<file path="src/rtl/apb_master_arb.sv">
// apb_master_arb: two-requester APB3 master with round-robin arbitration.
// Each requester hands over a valid/ack request. The winner is sequenced as an
// APB SETUP/ACCESS transfer. Read data and error status go back with a
// one-cycle done pulse. A programmable PREADY timeout aborts a stalled transfer.
//
// Ports:
//   PCLK, PRESETn        clock, asynchronous active-low reset
//   reqN_valid/write/addr/wdata   request from requester N (N = 0, 1)
//   reqN_ack             pulse: request captured
//   reqN_done            pulse: transfer finished; reqN_rdata / reqN_err valid
//   PSEL/PENABLE/PWRITE/PADDR/PWDATA   APB master outputs
//   PRDATA/PREADY/PSLVERR              APB slave responses
module apb_master_arb #(
    parameter int unsigned ADDR_W  = 32,
    parameter int unsigned DATA_W  = 32,
    parameter int unsigned TIMEOUT = 16
) (
    input  logic              PCLK,
    input  logic              PRESETn,
    input  logic              req0_valid,
    input  logic              req0_write,
    input  logic [ADDR_W-1:0] req0_addr,
    input  logic [DATA_W-1:0] req0_wdata,
    output logic              req0_ack,
    output logic              req0_done,
    output logic [DATA_W-1:0] req0_rdata,
    output logic              req0_err,
    input  logic              req1_valid,
    input  logic              req1_write,
    input  logic [ADDR_W-1:0] req1_addr,
    input  logic [DATA_W-1:0] req1_wdata,
    output logic              req1_ack,
    output logic              req1_done,
    output logic [DATA_W-1:0] req1_rdata,
    output logic              req1_err,
    output logic              PSEL,
    output logic              PENABLE,
    output logic              PWRITE,
    output logic [ADDR_W-1:0] PADDR,
    output logic [DATA_W-1:0] PWDATA,
    input  logic [DATA_W-1:0] PRDATA,
    input  logic              PREADY,
    input  logic [1:0]        PSLVERR
);

    localparam int unsigned CNT_W = (TIMEOUT > 32'd0) ? $clog2(TIMEOUT + 32'd1) : 1;

    typedef enum logic [1:0] {
        IDLE   = 2'd0,
        SETUP  = 2'd1,
        ACCESS = 2'd2
    } state_t;

    state_t              state_q;
    logic                last_q;
    logic                owner_q;
    logic [CNT_W-1:0]    cnt_q;

    logic                psel_q;
    logic                penable_q;
    logic                pwrite_q;
    logic [ADDR_W-1:0]   paddr_q;
    logic [DATA_W-1:0]   pwdata_q;
    logic                ack0_q;
    logic                ack1_q;
    logic                done0_q;
    logic                done1_q;
    logic [DATA_W-1:0]   rdata0_q;
    logic [DATA_W-1:0]   rdata1_q;
    logic                err0_q;
    logic                err1_q;

    logic                any_req_c;
    logic                pick1_c;
    logic                win_write_c;
    logic [ADDR_W-1:0]   win_addr_c;
    logic [DATA_W-1:0]   win_wdata_c;
    logic                timeout_c;
    logic                abort_c;
    logic                xfer_ok_c;
    logic                grant_c;

    // Round-robin pick: on a tie the port not served last wins.
    always_comb begin
        any_req_c   = req0_valid | req1_valid;
        pick1_c     = req1_valid & (~req0_valid | ~last_q);
        win_write_c = pick1_c ? req1_write : req0_write;
        win_addr_c  = pick1_c ? req1_addr  : req0_addr;
        win_wdata_c = pick1_c ? req1_wdata : req0_wdata;
        timeout_c   = (TIMEOUT != 32'd0) && (cnt_q == CNT_W'(TIMEOUT));
        abort_c     = (state_q == ACCESS) && timeout_c;
        xfer_ok_c   = (state_q == ACCESS) && !timeout_c && PREADY;
        // Grants happen from IDLE or straight out of a completed ACCESS (back-to-back).
        grant_c     = any_req_c && ((state_q == IDLE) || xfer_ok_c);
    end

    // Transfer sequencer with registered APB and requester outputs.
    always_ff @(posedge PCLK or negedge PRESETn) begin
        if (!PRESETn) begin
            state_q   <= IDLE;
            last_q    <= 1'b1;
            owner_q   <= 1'b0;
            cnt_q     <= '0;
            psel_q    <= 1'b0;
            penable_q <= 1'b0;
            pwrite_q  <= 1'b0;
            paddr_q   <= '0;
            pwdata_q  <= '0;
            ack0_q    <= 1'b0;
            ack1_q    <= 1'b0;
            done0_q   <= 1'b0;
            done1_q   <= 1'b0;
            rdata0_q  <= '0;
            rdata1_q  <= '0;
            err0_q    <= 1'b0;
            err1_q    <= 1'b0;
        end else begin
            ack0_q  <= 1'b0;
            ack1_q  <= 1'b0;
            done0_q <= 1'b0;
            done1_q <= 1'b0;

            // Completion or abort: report to the port that owns the transfer.
            if (abort_c || xfer_ok_c) begin
                if (owner_q) begin
                    done1_q <= 1'b1;
                    err1_q  <= abort_c | (|PSLVERR);
                    if (abort_c) begin
                        rdata1_q <= '0;
                    end else if (!pwrite_q) begin
                        rdata1_q <= PRDATA;
                    end
                end else begin
                    done0_q <= 1'b1;
                    err0_q  <= abort_c | (|PSLVERR);
                    if (abort_c) begin
                        rdata0_q <= '0;
                    end else if (!pwrite_q) begin
                        rdata0_q <= PRDATA;
                    end
                end
            end

            if (grant_c) begin
                state_q   <= SETUP;
                psel_q    <= 1'b1;
                penable_q <= 1'b0;
                pwrite_q  <= win_write_c;
                paddr_q   <= win_addr_c;
                pwdata_q  <= win_wdata_c;
                owner_q   <= pick1_c;
                last_q    <= pick1_c;
                ack0_q    <= ~pick1_c;
                ack1_q    <= pick1_c;
            end else begin
                case (state_q)
                    SETUP: begin
                        state_q   <= ACCESS;
                        penable_q <= 1'b1;
                        cnt_q     <= '0;
                    end
                    ACCESS: begin
                        if (abort_c || xfer_ok_c) begin
                            state_q   <= IDLE;
                            psel_q    <= 1'b0;
                            penable_q <= 1'b0;
                        end else if (TIMEOUT != 32'd0) begin
                            cnt_q <= cnt_q + CNT_W'(1);
                        end
                    end
                    default: begin
                        state_q <= IDLE;
                    end
                endcase
            end
        end
    end

    assign PSEL       = psel_q;
    assign PENABLE    = penable_q;
    assign PWRITE     = pwrite_q;
    assign PADDR      = paddr_q;
    assign PWDATA     = pwdata_q;
    assign req0_ack   = ack0_q;
    assign req1_ack   = ack1_q;
    assign req0_done  = done0_q;
    assign req1_done  = done1_q;
    assign req0_rdata = rdata0_q;
    assign req1_rdata = rdata1_q;
    assign req0_err   = err0_q;
    assign req1_err   = err1_q;

endmodule

</file>
<file path="config.mk">
export PLATFORM = ihp-sg13g2
export DESIGN_NAME = apb_master_arb
export DESIGN_NICKNAME = d
export VERILOG_FILES = /design/src/rtl/apb_master_arb.sv
export SDC_FILE = /design/constraint.sdc
export NUM_CORES = 1
export LEC_CHECK = 0
export ABC_CLOCK_PERIOD_IN_PS = 1590
export BUFFER_PORTS_ARGS = -buffer_cell sg13g2_buf_1
export CAP_MARGIN = 20
export CORE_MARGIN = 35
export CORE_UTILIZATION = 35
export DETAILED_ROUTE_END_ITERATION = 7
export GPL_ROUTABILITY_DRIVEN = 1
export GPL_TIMING_DRIVEN = 1
export SLEW_MARGIN = 40
export SYNTH_ARGS = -nofsm -noshare
export SYNTH_HDL_FRONTEND = slang
export SYNTH_SLANG_ARGS = --single-unit
</file>
<file path="constraint.sdc">
create_clock -name PCLK -period 1.59 [get_ports PCLK]
set_clock_uncertainty 0.2 [all_clocks]
set_input_delay 0.0795 -clock PCLK [delete_from_list [all_inputs] [get_ports PCLK]]
set_output_delay 0.0795 -clock PCLK [all_outputs]
set_load 0.005 [all_outputs]
</file>
==> results of run 1 <==
-- logic make-up (layout without fill, tap and decap cells) --
| kind of cell | after synthesis | after routing | share of synthesized area (%) |
|---|---|---|---|
| AND/OR/NAND/NOR | 109 | 109 | 7.94 |
| buffers and inverters | 118 | 713 | 8.90 |
| AO/OA/AOI/OAI | 90 | 90 | 6.80 |
| multiplexers | 132 | 132 | 19.2 |
| flip-flops | 146 | 146 | 57.2 |
-- flip-flops by register name, summed over array words and instances, names as in the netlist, 2 cells and up --
signal and flops:
state_q 2, PWDATA 32, req1_rdata 32, cnt_q 5, PADDR 32, req0_rdata 32
-- power groups by stage --
stage | logic (uW) | clock network (uW) | registers (uW)
after detailed placement | 3570 | 0 | 7750
after global routing | 4240 | 4550 | 7890
after floorplan | 1990 | 0 | 7710
after CTS | 3840 | 4350 | 7750
after global placement | 3530 | 0 | 7750
final | 3880 | 4310 | 7760
-- timing repair --
item                                   4_1_cts  5_1_grt
hold buffers                               167        1
setup endpoints to repair                    0       27
setup buffers                                0        4
endpoints found under the hold margin      134        1
resized for setup                            0        5
-- worst max-delay path, delay by kind of cell --
family          cells  cell delay, ns
mux                 2            0.28
compound gates      1            0.14
buf+inv             6            1.11
-- metrics by stage --
stage / TNS, ns / cells / instance area [sq um]
after floorplan: 0 / 595 / 12500
after global placement: 0 / 956 / 14900
after detailed placement: 0 / 956 / 14900
after CTS: 0 / 1186 / 19200
after global routing: -0.000970 / 1190 / 19200
final: 0 / 1190 / 19200
-- synth_stat cells --
cell type,n
a21o_1,1
nand2b_1,3
buf_2,9
nor3_2,1
nand3b_1,3
inv_1,76
nand2b_2,2
nand2_1,5
nor2b_1,2
nor2_1,15
dfrbpq_1,146
and2_1,3
nor2_2,1
a21oi_1,3
buf_4,7
mux2_1,132
buf_1,6
a221oi_1,2
or4_1,1
nand3_1,64
o21ai_1,77
or3_1,1
nor3_1,5
or2_1,3
a22oi_1,5
a21oi_2,2
buf_8,20
-- final cells by class --
class | count | area (sq um) | share of cell area, %
repair buffers | 574 | 5840 | 30.4
clock buffers | 49 | 1500 | 7.82
multi-input cells | 331 | 4240 | 22.0
inverters | 76 | 414 | 2.15
clock inverters | 14 | 76.2 | 0.396
flip-flops and latches | 146 | 7150 | 37.2
-- layer usage --
| metal | vias up | routed length (um) | GRT usage, % |
|---|---|---|---|
| Metal1 | 3321 | - | - |
| Metal2 | 3234 | 20200 | 18.6 |
| Metal3 | 189 | 20500 | 14.2 |
| Metal4 | 8 | 1110 | 0.148 |
| Metal5 | - | 116 | 0.0363 |
-- path summary, 6_finish.rpt --
path | to | slack [ns] | from
worst max-delay path | PWDATA[20]$_DFFE_PN0P_ | 0.02 | req0_valid
worst min-delay path | req1_rdata[21]$_DFFE_PN0P_ | -0.002 | PRESETn
worst min register to register | req0_rdata[23]$_DFFE_PN0P_ | 0.09 | req0_rdata[23]$_DFFE_PN0P_
max in group asynchronous | req1_rdata[9]$_DFFE_PN0P_ | 0.82 | PRESETn
min in group PCLK | req0_rdata[23]$_DFFE_PN0P_ | 0.06 | PRDATA[23]
worst max register to register | PWDATA[20]$_DFFE_PN0P_ | 0.04 | last_q$_DFFE_PN1P_
==> flow_metrics.py, run 1 <==
metrics = {
    "status": {
        "outcome": "complete, but fails checks",
        "violations": "negative hold slack, max-fanout violations",
    },
    "setup_path": {
        "end_kind": "register",
        "arrival_ns": 1.62,
        "critPathSlowestCell": "dlygate4sd3_1",
        "reg2regPathDepth": 6,
        "start_kind": "input port",
        "slowest_delay_ns": 0.38,
        "path_max_fanout": 8,
        "critical_path_class": "in -> reg",
        "cp_data_required_time_ns": 1.64,
        "path_cells": "dlygate4sd3_1, buf_1, inv_1, o21ai_1, buf_8, buf_4, mux2_1, dlygate4sd3_1, mux2_1",
    },
    "floorplan": {
        "fp.dieArea_sq_mm": 0.0671,
        "coreArea_sq_mm": 0.0349,
        "initial_core_util_pct": 35.8,
        "die_h_um": 259,
        "die_x_um": 259,
        "tap_cells": 0,
        "std_cell_rows": 49,
        "ios": 306,
    },
    "route": {
        "routed_wl_um": 41900,
        "drtPass1Iterations": 4,
        "vias": 6752,
        "drtAntennaViolNets": 0,
        "post-route-drc-count": 0,
        "dr.first_iter.drc_count": 423,
        "wire_per_inst_um": 35.2,
        "viasPerCell": 5.67,
    },
    "yosys": {
        "synth_area_sq_mm": 0.0125,
        "synth_seq_cells": 146,
        "synth.avg_cell_area_sq_um": 21.0,
        "yosysWarnings": 1,
        "synth.top_cell.area_share_pct": 57.2,
        "syn_inst": 595,
        "synth-seq-area-share_pct": 57.2,
        "synth.distinct_cells": 27,
        "yosysTopAreaCell": "dfrbpq_1",
        "netlist_top_cells_area": "dfrbpq_1 (57%), mux2_1 (19%), o21ai_1 (5.6%)",
        "synth_nets": 764,
    },
    "final_layout": {
        "diodes": 0,
        "layout-drive-gt1-share_pct": 7.39,
        "fin_util_pct": 55.0,
        "mostFrequentLayoutCell": "buf_1",
        "final_nets": 1347,
        "final_cell_mix": "buf_1 (374), dlygate4sd3_1 (167), dfrbpq_1 (146)",
        "syn_to_final_growth_pct": 53.8,
        "fillers": 1778,
    },
    "global_routing": {
        "grt_max_degree": 17,
        "grt_usage_pct": 8.14,
        "grt_pass1_wl_um": 59100,
        "antenna_found_initial": 0,
        "grt_pass1_vias": 7189,
        "grt_overflow": 0,
    },
    "power_and_ir_drop": {
        "power.share.combinational_pct": 24.3,
        "peakVddDrop_mv": 10.1,
        "internal_power_uw": 12300,
        "power_uw": 15900,
        "p_sw_share_pct": 22.9,
        "power_frac_seq_pct": 48.6,
        "powerDensity_mw_per_mm2": 829,
        "p_clk_share_pct": 27.0,
        "switchingPower_uw": 3650,
        "p_leak_uw": 1.17,
    },
    "job": {
        "drv_cap": 0,
    },
    "clock_tree": {
        "insertion_delay_ns": 0.37,
        "cts.path.max_buffers": 3,
        "cts_root_buffer": "buf_8",
        "cts_buffers": 49,
        "cts.clk_slew.worst_paths_ns": 0.02,
        "htreeDepth": 5,
        "clock-sinks": 146,
        "cts_tree": "built",
    },
    "placed_design": {
        "pre_cts_ws_ns": 0.0550,
        "gp_congestion": 0.628,
        "io_buffers": 305,
        "hpwl_um": 29100,
    },
    "worst_hold_path": {
        "hold_path_class": "in -> async",
    },
    "sta": {
        "setup_viol": 0,
        "max_slew_margin_pct": 89.8,
        "fmax_mhz": 637,
        "fin_crit_ns": 1.57,
        "hold_viol": 3,
        "drv_fanout": 1,
        "tightest_slew_ns": 0.255,
        "min_period_over_period_pct": 98.8,
        "fin_ws_ns": 0.0199,
        "fin_hold_ws_ns": -0.00233,
        "final_max_slew_viol_count": 0,
    },
}
Power figures use the tool's default switching activity.
==> run 2: changes to the inputs <==
Settings changed: ABC_AREA set to 1.
==> flow_metrics.py, run 2 <==
metrics = {
    "status": {
        "outcome": "complete, but fails checks",
        "violations": "max-fanout violations",
    },
    "final_layout": {
        "mostFrequentLayoutCell": "buf_1",
        "ff_latch_area_sq_mm": 0.00715,
        "final_nets": 1529,
        "fin_util_pct": 55.9,
        "layout-drive-gt1-share_pct": 7.87,
        "diodes": 0,
        "final_cell_mix": "buf_1 (385), nand2_1 (214), dlygate4sd3_1 (168)",
        "multi_input_area_sq_mm": 0.00456,
        "fillers": 1815,
        "syn_to_final_growth_pct": 55.7,
        "fin_cells": 1372,
    },
    "global_routing": {
        "grt_pass1_vias": 7867,
        "grt_overflow": 0,
        "grt_usage_pct": 8.39,
        "antenna_found_initial": 0,
        "grt_pass1_wl_um": 63100,
        "grt_max_degree": 17,
    },
    "setup_path": {
        "path_cells": "inv_1, a21oi_2, buf_8, buf_2, buf_2, nor2b_1, a21oi_1, dlygate4sd3_1, o21ai_1",
        "critPathSlowestCell": "dlygate4sd3_1",
        "end_kind": "register",
        "start_kind": "register",
        "crit_top_cell": "buf_2",
        "path_max_fanout": 8,
        "critical_path_class": "reg -> reg",
        "crit_family": "buffers and inverters",
        "slowest_delay_ns": 0.39,
        "arrival_ns": 1.54,
        "path_buf_inv": 5,
        "cp_data_required_time_ns": 1.62,
    },
    "clock_tree": {
        "insertion_delay_ns": 0.37,
        "cts_root_buffer": "buf_8",
        "cts.clk_slew.worst_paths_ns": 0.03,
        "cts_tree": "built",
        "clock-sinks": 146,
        "cts_buffers": 49,
        "htreeDepth": 5,
        "cts.path.max_buffers": 3,
    },
    "floorplan": {
        "tap_cells": 0,
        "die_x_um": 260,
        "die_h_um": 260,
        "fp.dieArea_sq_mm": 0.0674,
        "initial_core_util_pct": 35.9,
        "coreArea_sq_mm": 0.0350,
        "std_cell_rows": 49,
        "ios": 306,
    },
    "route": {
        "dr_wl_metal3_um": 19600,
        "post-route-drc-count": 0,
        "routed_wl_um": 43600,
        "vias": 7681,
        "drtAntennaViolNets": 0,
        "viasPerCell": 5.60,
        "drtPass1Iterations": 5,
        "dr.first_iter.drc_count": 478,
        "wl_metal2_um": 21900,
        "dr_wl_metal4_um": 2080,
        "wire_per_inst_um": 31.8,
    },
    "power_and_ir_drop": {
        "powerDensity_mw_per_mm2": 815,
        "p_leak_uw": 1.15,
        "peakVddDrop_mv": 13.5,
        "power_uw": 16000,
    },
    "placed_design": {
        "hpwl_um": 31100,
        "io_buffers": 305,
        "gp_congestion": 0.616,
        "placed_cells": 1136,
    },
    "yosys": {
        "synth.avg_cell_area_sq_um": 16.5,
        "synth_commonest_cells": "nand2_1 (215), dfrbpq_1 (146), nor2b_1 (99), a21oi_1 (72), nand3_1 (72)",
        "synth_nets": 933,
        "yosysWarnings": 1,
        "synthFlopType": "dfrbpq_1",
        "synth-seq-area-share_pct": 56.9,
        "synth.distinct_cells": 20,
        "synth_seq_cells": 146,
        "synth.most_common_cell": "nand2_1",
        "synth.top_cell.area_share_pct": 56.9,
        "synth_area_sq_mm": 0.0126,
        "syn_inst": 764,
        "yosysTopAreaCell": "dfrbpq_1",
        "netlist_top_cells_area": "dfrbpq_1 (57%), nand2_1 (12%), nor2b_1 (7.1%)",
    },
    "job": {
        "drv_cap": 0,
    },
    "sta": {
        "final_max_slew_viol_count": 0,
        "setup_viol": 0,
        "drv_fanout": 1,
        "fmax_mhz": 664,
        "fin_crit_ns": 1.51,
        "min_period_over_period_pct": 94.7,
        "hold_viol": 0,
        "tightest_slew_ns": 0.235,
        "fin_tns_setup_ns": 0,
        "max_slew_margin_pct": 90.6,
    },
    "worst_hold_path": {
        "hold_path_class": "reg -> reg",
    },
}
-- run 2: worst register-to-register path: stages, from the launching register on --
cell           delay (ns)
dfrbpq_1             0.16
inv_1                0.05
a21oi_2              0.07
buf_8                0.10
buf_2                0.11
buf_2                0.10
nor2b_1              0.07
a21oi_1              0.04
dlygate4sd3_1        0.39
o21ai_1              0.08
-- run 2: layer usage --
metal   vias up  share of wire [%]  track usage, %
Metal4        2                4.8           0.617
Metal5        -              0.096               0
Metal1     3819                  -               -
Metal2     3606                 50            20.1
Metal3      254                 45            13.5
-- run 2: logic make-up after synthesis --
logic type	after synthesis	synth area share (%)
XOR/XNOR	1	0.115
AND/OR/NAND/NOR	402	25.9
buffers and inverters	75	6.96
AO/OA/AOI/OAI	140	10.1
flip-flops	146	56.9
-- run 2: worst paths after layout --
kind                            depth (start not counted)                        from  slack, ns                    endpoint
min in group asynchronous                               2                     PRESETn       0.23  req0_rdata[17]$_DFFE_PN0P_
worst max register to register                          9          last_q$_DFFE_PN1P_       0.08       PADDR[15]$_DFFE_PN0P_
max in group asynchronous                               6                     PRESETn       0.38      PWDATA[24]$_DFFE_PN0P_
worst min register to register                          2  req1_rdata[10]$_DFFE_PN0P_       0.08  req1_rdata[10]$_DFFE_PN0P_
worst max-delay path                                    9          last_q$_DFFE_PN1P_       0.08       PADDR[15]$_DFFE_PN0P_
worst min-delay path                                    2  req1_rdata[10]$_DFFE_PN0P_       0.08  req1_rdata[10]$_DFFE_PN0P_
-- run 2: timing repair --
action	CTS	global route
hold buffers	168	0
pin swaps	0	1
endpoints found under the setup margin	16	90
setup buffers	0	5
endpoints found under the hold margin	146	0
resized for setup	1	16
-- run 2: per-stage QoR --
| step | area, sq um | hold WS [ns] | setup slack, ns |
|---|---|---|---|
| 2_1_floorplan | 12600 | -0.0235 | 0.415 |
| 3_3_place_gp | 15200 | 0.0734 | 0.103 |
| 4_1_cts | 19500 | 0.0678 | 0.00689 |
| 6_report | 19600 | 0.0822 | 0.0850 |
| 5_1_grt | 19600 | 0.0824 | -0.00704 |
| 3_5_place_dp | 15200 | 0.0766 | -0.110 |
-- run 2: power breakdown --
| part | internal [uW] | switching (uW) |
|---|---|---|
| logic | 1710 | 2140 |
| registers | 7240 | 541 |
| clock network | 3010 | 1310 |
-- run 2: cell type report --
| type | count | share of cell area, % |
|---|---|---|
| clock buffer | 49 | 7.69 |
| clock inverter | 14 | 0.389 |
| inverter | 17 | 0.491 |
| multi-input combinational | 543 | 23.3 |
| sequential | 146 | 36.5 |
| timing repair buffer | 603 | 31.6 |
==> run 3: changes to the inputs <==
Settings changed: RECOVER_POWER set to 50.
==> flow_metrics.py, run 3 (synthesis gave the netlist of run 2 again) <==
metrics = {
    "sta": {
        "max_slew_margin_pct": 90.0,
        "fin_tns_setup_ns": 0,
        "hold_viol": 0,
        "fmax_mhz": 665,
        "fin_hold_ws_ns": 0.0822,
        "drv_fanout": 1,
        "fin_ws_ns": 0.0861,
        "fin_crit_ns": 1.50,
        "final_max_slew_viol_count": 0,
        "tightest_slew_ns": 0.251,
        "setup_viol": 0,
        "min_period_over_period_pct": 94.6,
    },
    "power_and_ir_drop": {
        "power_frac_seq_pct": 48.8,
        "p_clk_share_pct": 27.1,
        "switchingPower_uw": 4010,
        "power_uw": 16000,
        "peakVddDrop_mv": 12.0,
        "internal_power_uw": 12000,
        "power.share.combinational_pct": 24.2,
        "powerDensity_mw_per_mm2": 817,
        "p_sw_share_pct": 25.1,
        "p_leak_uw": 1.15,
    },
    "floorplan": {
        "die_h_um": 260,
        "std_cell_rows": 49,
        "ios": 306,
        "initial_core_util_pct": 35.9,
        "fp.dieArea_sq_mm": 0.0674,
        "die_x_um": 260,
        "coreArea_sq_mm": 0.0350,
        "tap_cells": 0,
    },
    "setup_path": {
        "end_kind": "register",
        "cp_data_required_time_ns": 1.62,
        "path_cells": "inv_1, a21oi_2, buf_8, buf_2, buf_2, nor2b_1, a21oi_1, dlygate4sd3_1, o21ai_1",
        "critPathSlowestCell": "dlygate4sd3_1",
        "critical_path_class": "reg -> reg",
        "slowest_delay_ns": 0.39,
        "reg2regPathDepth": 9,
        "path_max_fanout": 8,
        "arrival_ns": 1.54,
        "crit_top_cell": "buf_2",
        "start_kind": "register",
        "timing.reg2reg.setup_slack_ns": 0.09,
    },
    "final_layout": {
        "fillers": 1819,
        "mostFrequentLayoutCell": "buf_1",
        "final_nets": 1529,
        "diodes": 0,
        "fin_area_sq_mm": 0.0195,
        "layout-drive-gt1-share_pct": 7.51,
        "syn_to_final_growth_pct": 55.4,
        "final_cell_mix": "buf_1 (390), nand2_1 (214), dlygate4sd3_1 (168)",
    },
    "placed_design": {
        "pre_cts_ws_ns": -0.110,
        "hpwl_um": 31100,
        "gp_congestion": 0.616,
        "postPlaceCellArea_sq_mm": 0.0152,
        "io_buffers": 305,
    },
    "global_routing": {
        "grt_pass1_vias": 7867,
        "grt_pass1_wl_um": 63100,
        "grt_max_degree": 17,
        "antenna_found_initial": 0,
        "grt_usage_pct": 8.39,
        "grt_overflow": 0,
    },
    "status": {
        "outcome": "complete, but fails checks",
        "violations": "max-fanout violations",
    },
    "route": {
        "drtPass1Iterations": 5,
        "post-route-drc-count": 0,
        "wire_per_inst_um": 31.8,
        "routed_wl_um": 43700,
        "viasPerCell": 5.61,
        "vias": 7692,
        "drtAntennaViolNets": 0,
        "dr.first_iter.drc_count": 525,
    },
    "clock_tree": {
        "cts.path.max_buffers": 3,
        "cts_root_buffer": "buf_8",
        "insertion_delay_ns": 0.37,
        "htreeDepth": 5,
        "cts_buffers": 49,
        "cts_tree": "built",
        "clock-sinks": 146,
        "cts.clk_slew.worst_paths_ns": 0.03,
    },
    "worst_hold_path": {
        "min_path_cells": 2,
        "hold_path_class": "reg -> reg",
    },
    "job": {
        "drv_cap": 0,
    },
}
run 3: cell count changes in the layout (fill, tap and decap cells not counted):
cell,previous run,this run
buf_2,34,31
buf_1,385,390
buf_8,45,43
run 3: critical path, delay by kind of cell (launching register included):
kind	cells	cell delay [ns]
flops	1	0.16
compound gates	3	0.19
simple gates	1	0.07
buf+inv	5	0.75
run 3: final timing paths:
check	start	to
worst max-delay path	last_q$_DFFE_PN1P_	PADDR[15]$_DFFE_PN0P_
worst min-delay path	req1_rdata[10]$_DFFE_PN0P_	req1_rdata[10]$_DFFE_PN0P_
worst max register to register	last_q$_DFFE_PN1P_	PADDR[15]$_DFFE_PN0P_
worst min register to register	req1_rdata[10]$_DFFE_PN0P_	req1_rdata[10]$_DFFE_PN0P_
max in group asynchronous	PRESETn	PWDATA[24]$_DFFE_PN0P_
min in group asynchronous	PRESETn	req0_rdata[17]$_DFFE_PN0P_
run 3: what timing repair did:
action | 4_1_cts | 5_1_grt
gates resized for setup | 1 | 16
pin swaps | 0 | 1
setup endpoints to repair | 16 | 90
endpoints found under the hold margin | 146 | 0
setup buffers | 0 | 5
gates cloned | 0 | 0
hold buffers | 168 | 0
run 3: metrics by stage:
step,utilization (%),std cells
final,55.8,1372
after global routing,55.8,1372
after CTS,55.7,1367
after detailed placement,43.3,1136
after global placement,43.3,1134
after floorplan,-,764
run 3: final cells by class:
| class | count | area [sq um] | area share (%) |
|---|---|---|---|
| multi-input combinational | 543 | 4560 | 23.3 |
| clock inverter | 14 | 76.2 | 0.390 |
| sequential | 146 | 7150 | 36.6 |
| timing repair buffer | 603 | 6150 | 31.5 |
| clock buffer | 49 | 1500 | 7.70 |
| inverter | 17 | 96.2 | 0.492 |
run 3: layer usage:
metal   track usage [%]  routed length [um]  share of wire, %  vias up
Metal1                -                   -                 -     3821
Metal2             20.1               21800                50     3609
Metal3             13.5               19600                45      260
Metal4            0.617                2290               5.2        2
Metal5                0                   4            0.0092        -
run 3: power by group through the flow:
stage          clock, uW  combinational (uW)  sequential (uW)
2_1_floorplan          0                1620             7760
3_3_place_gp           0                3460             7790
3_5_place_dp           0                3510             7810
4_1_cts             4370                3810             7790
5_1_grt             4550                4290             7920
6_report            4320                3850             7790
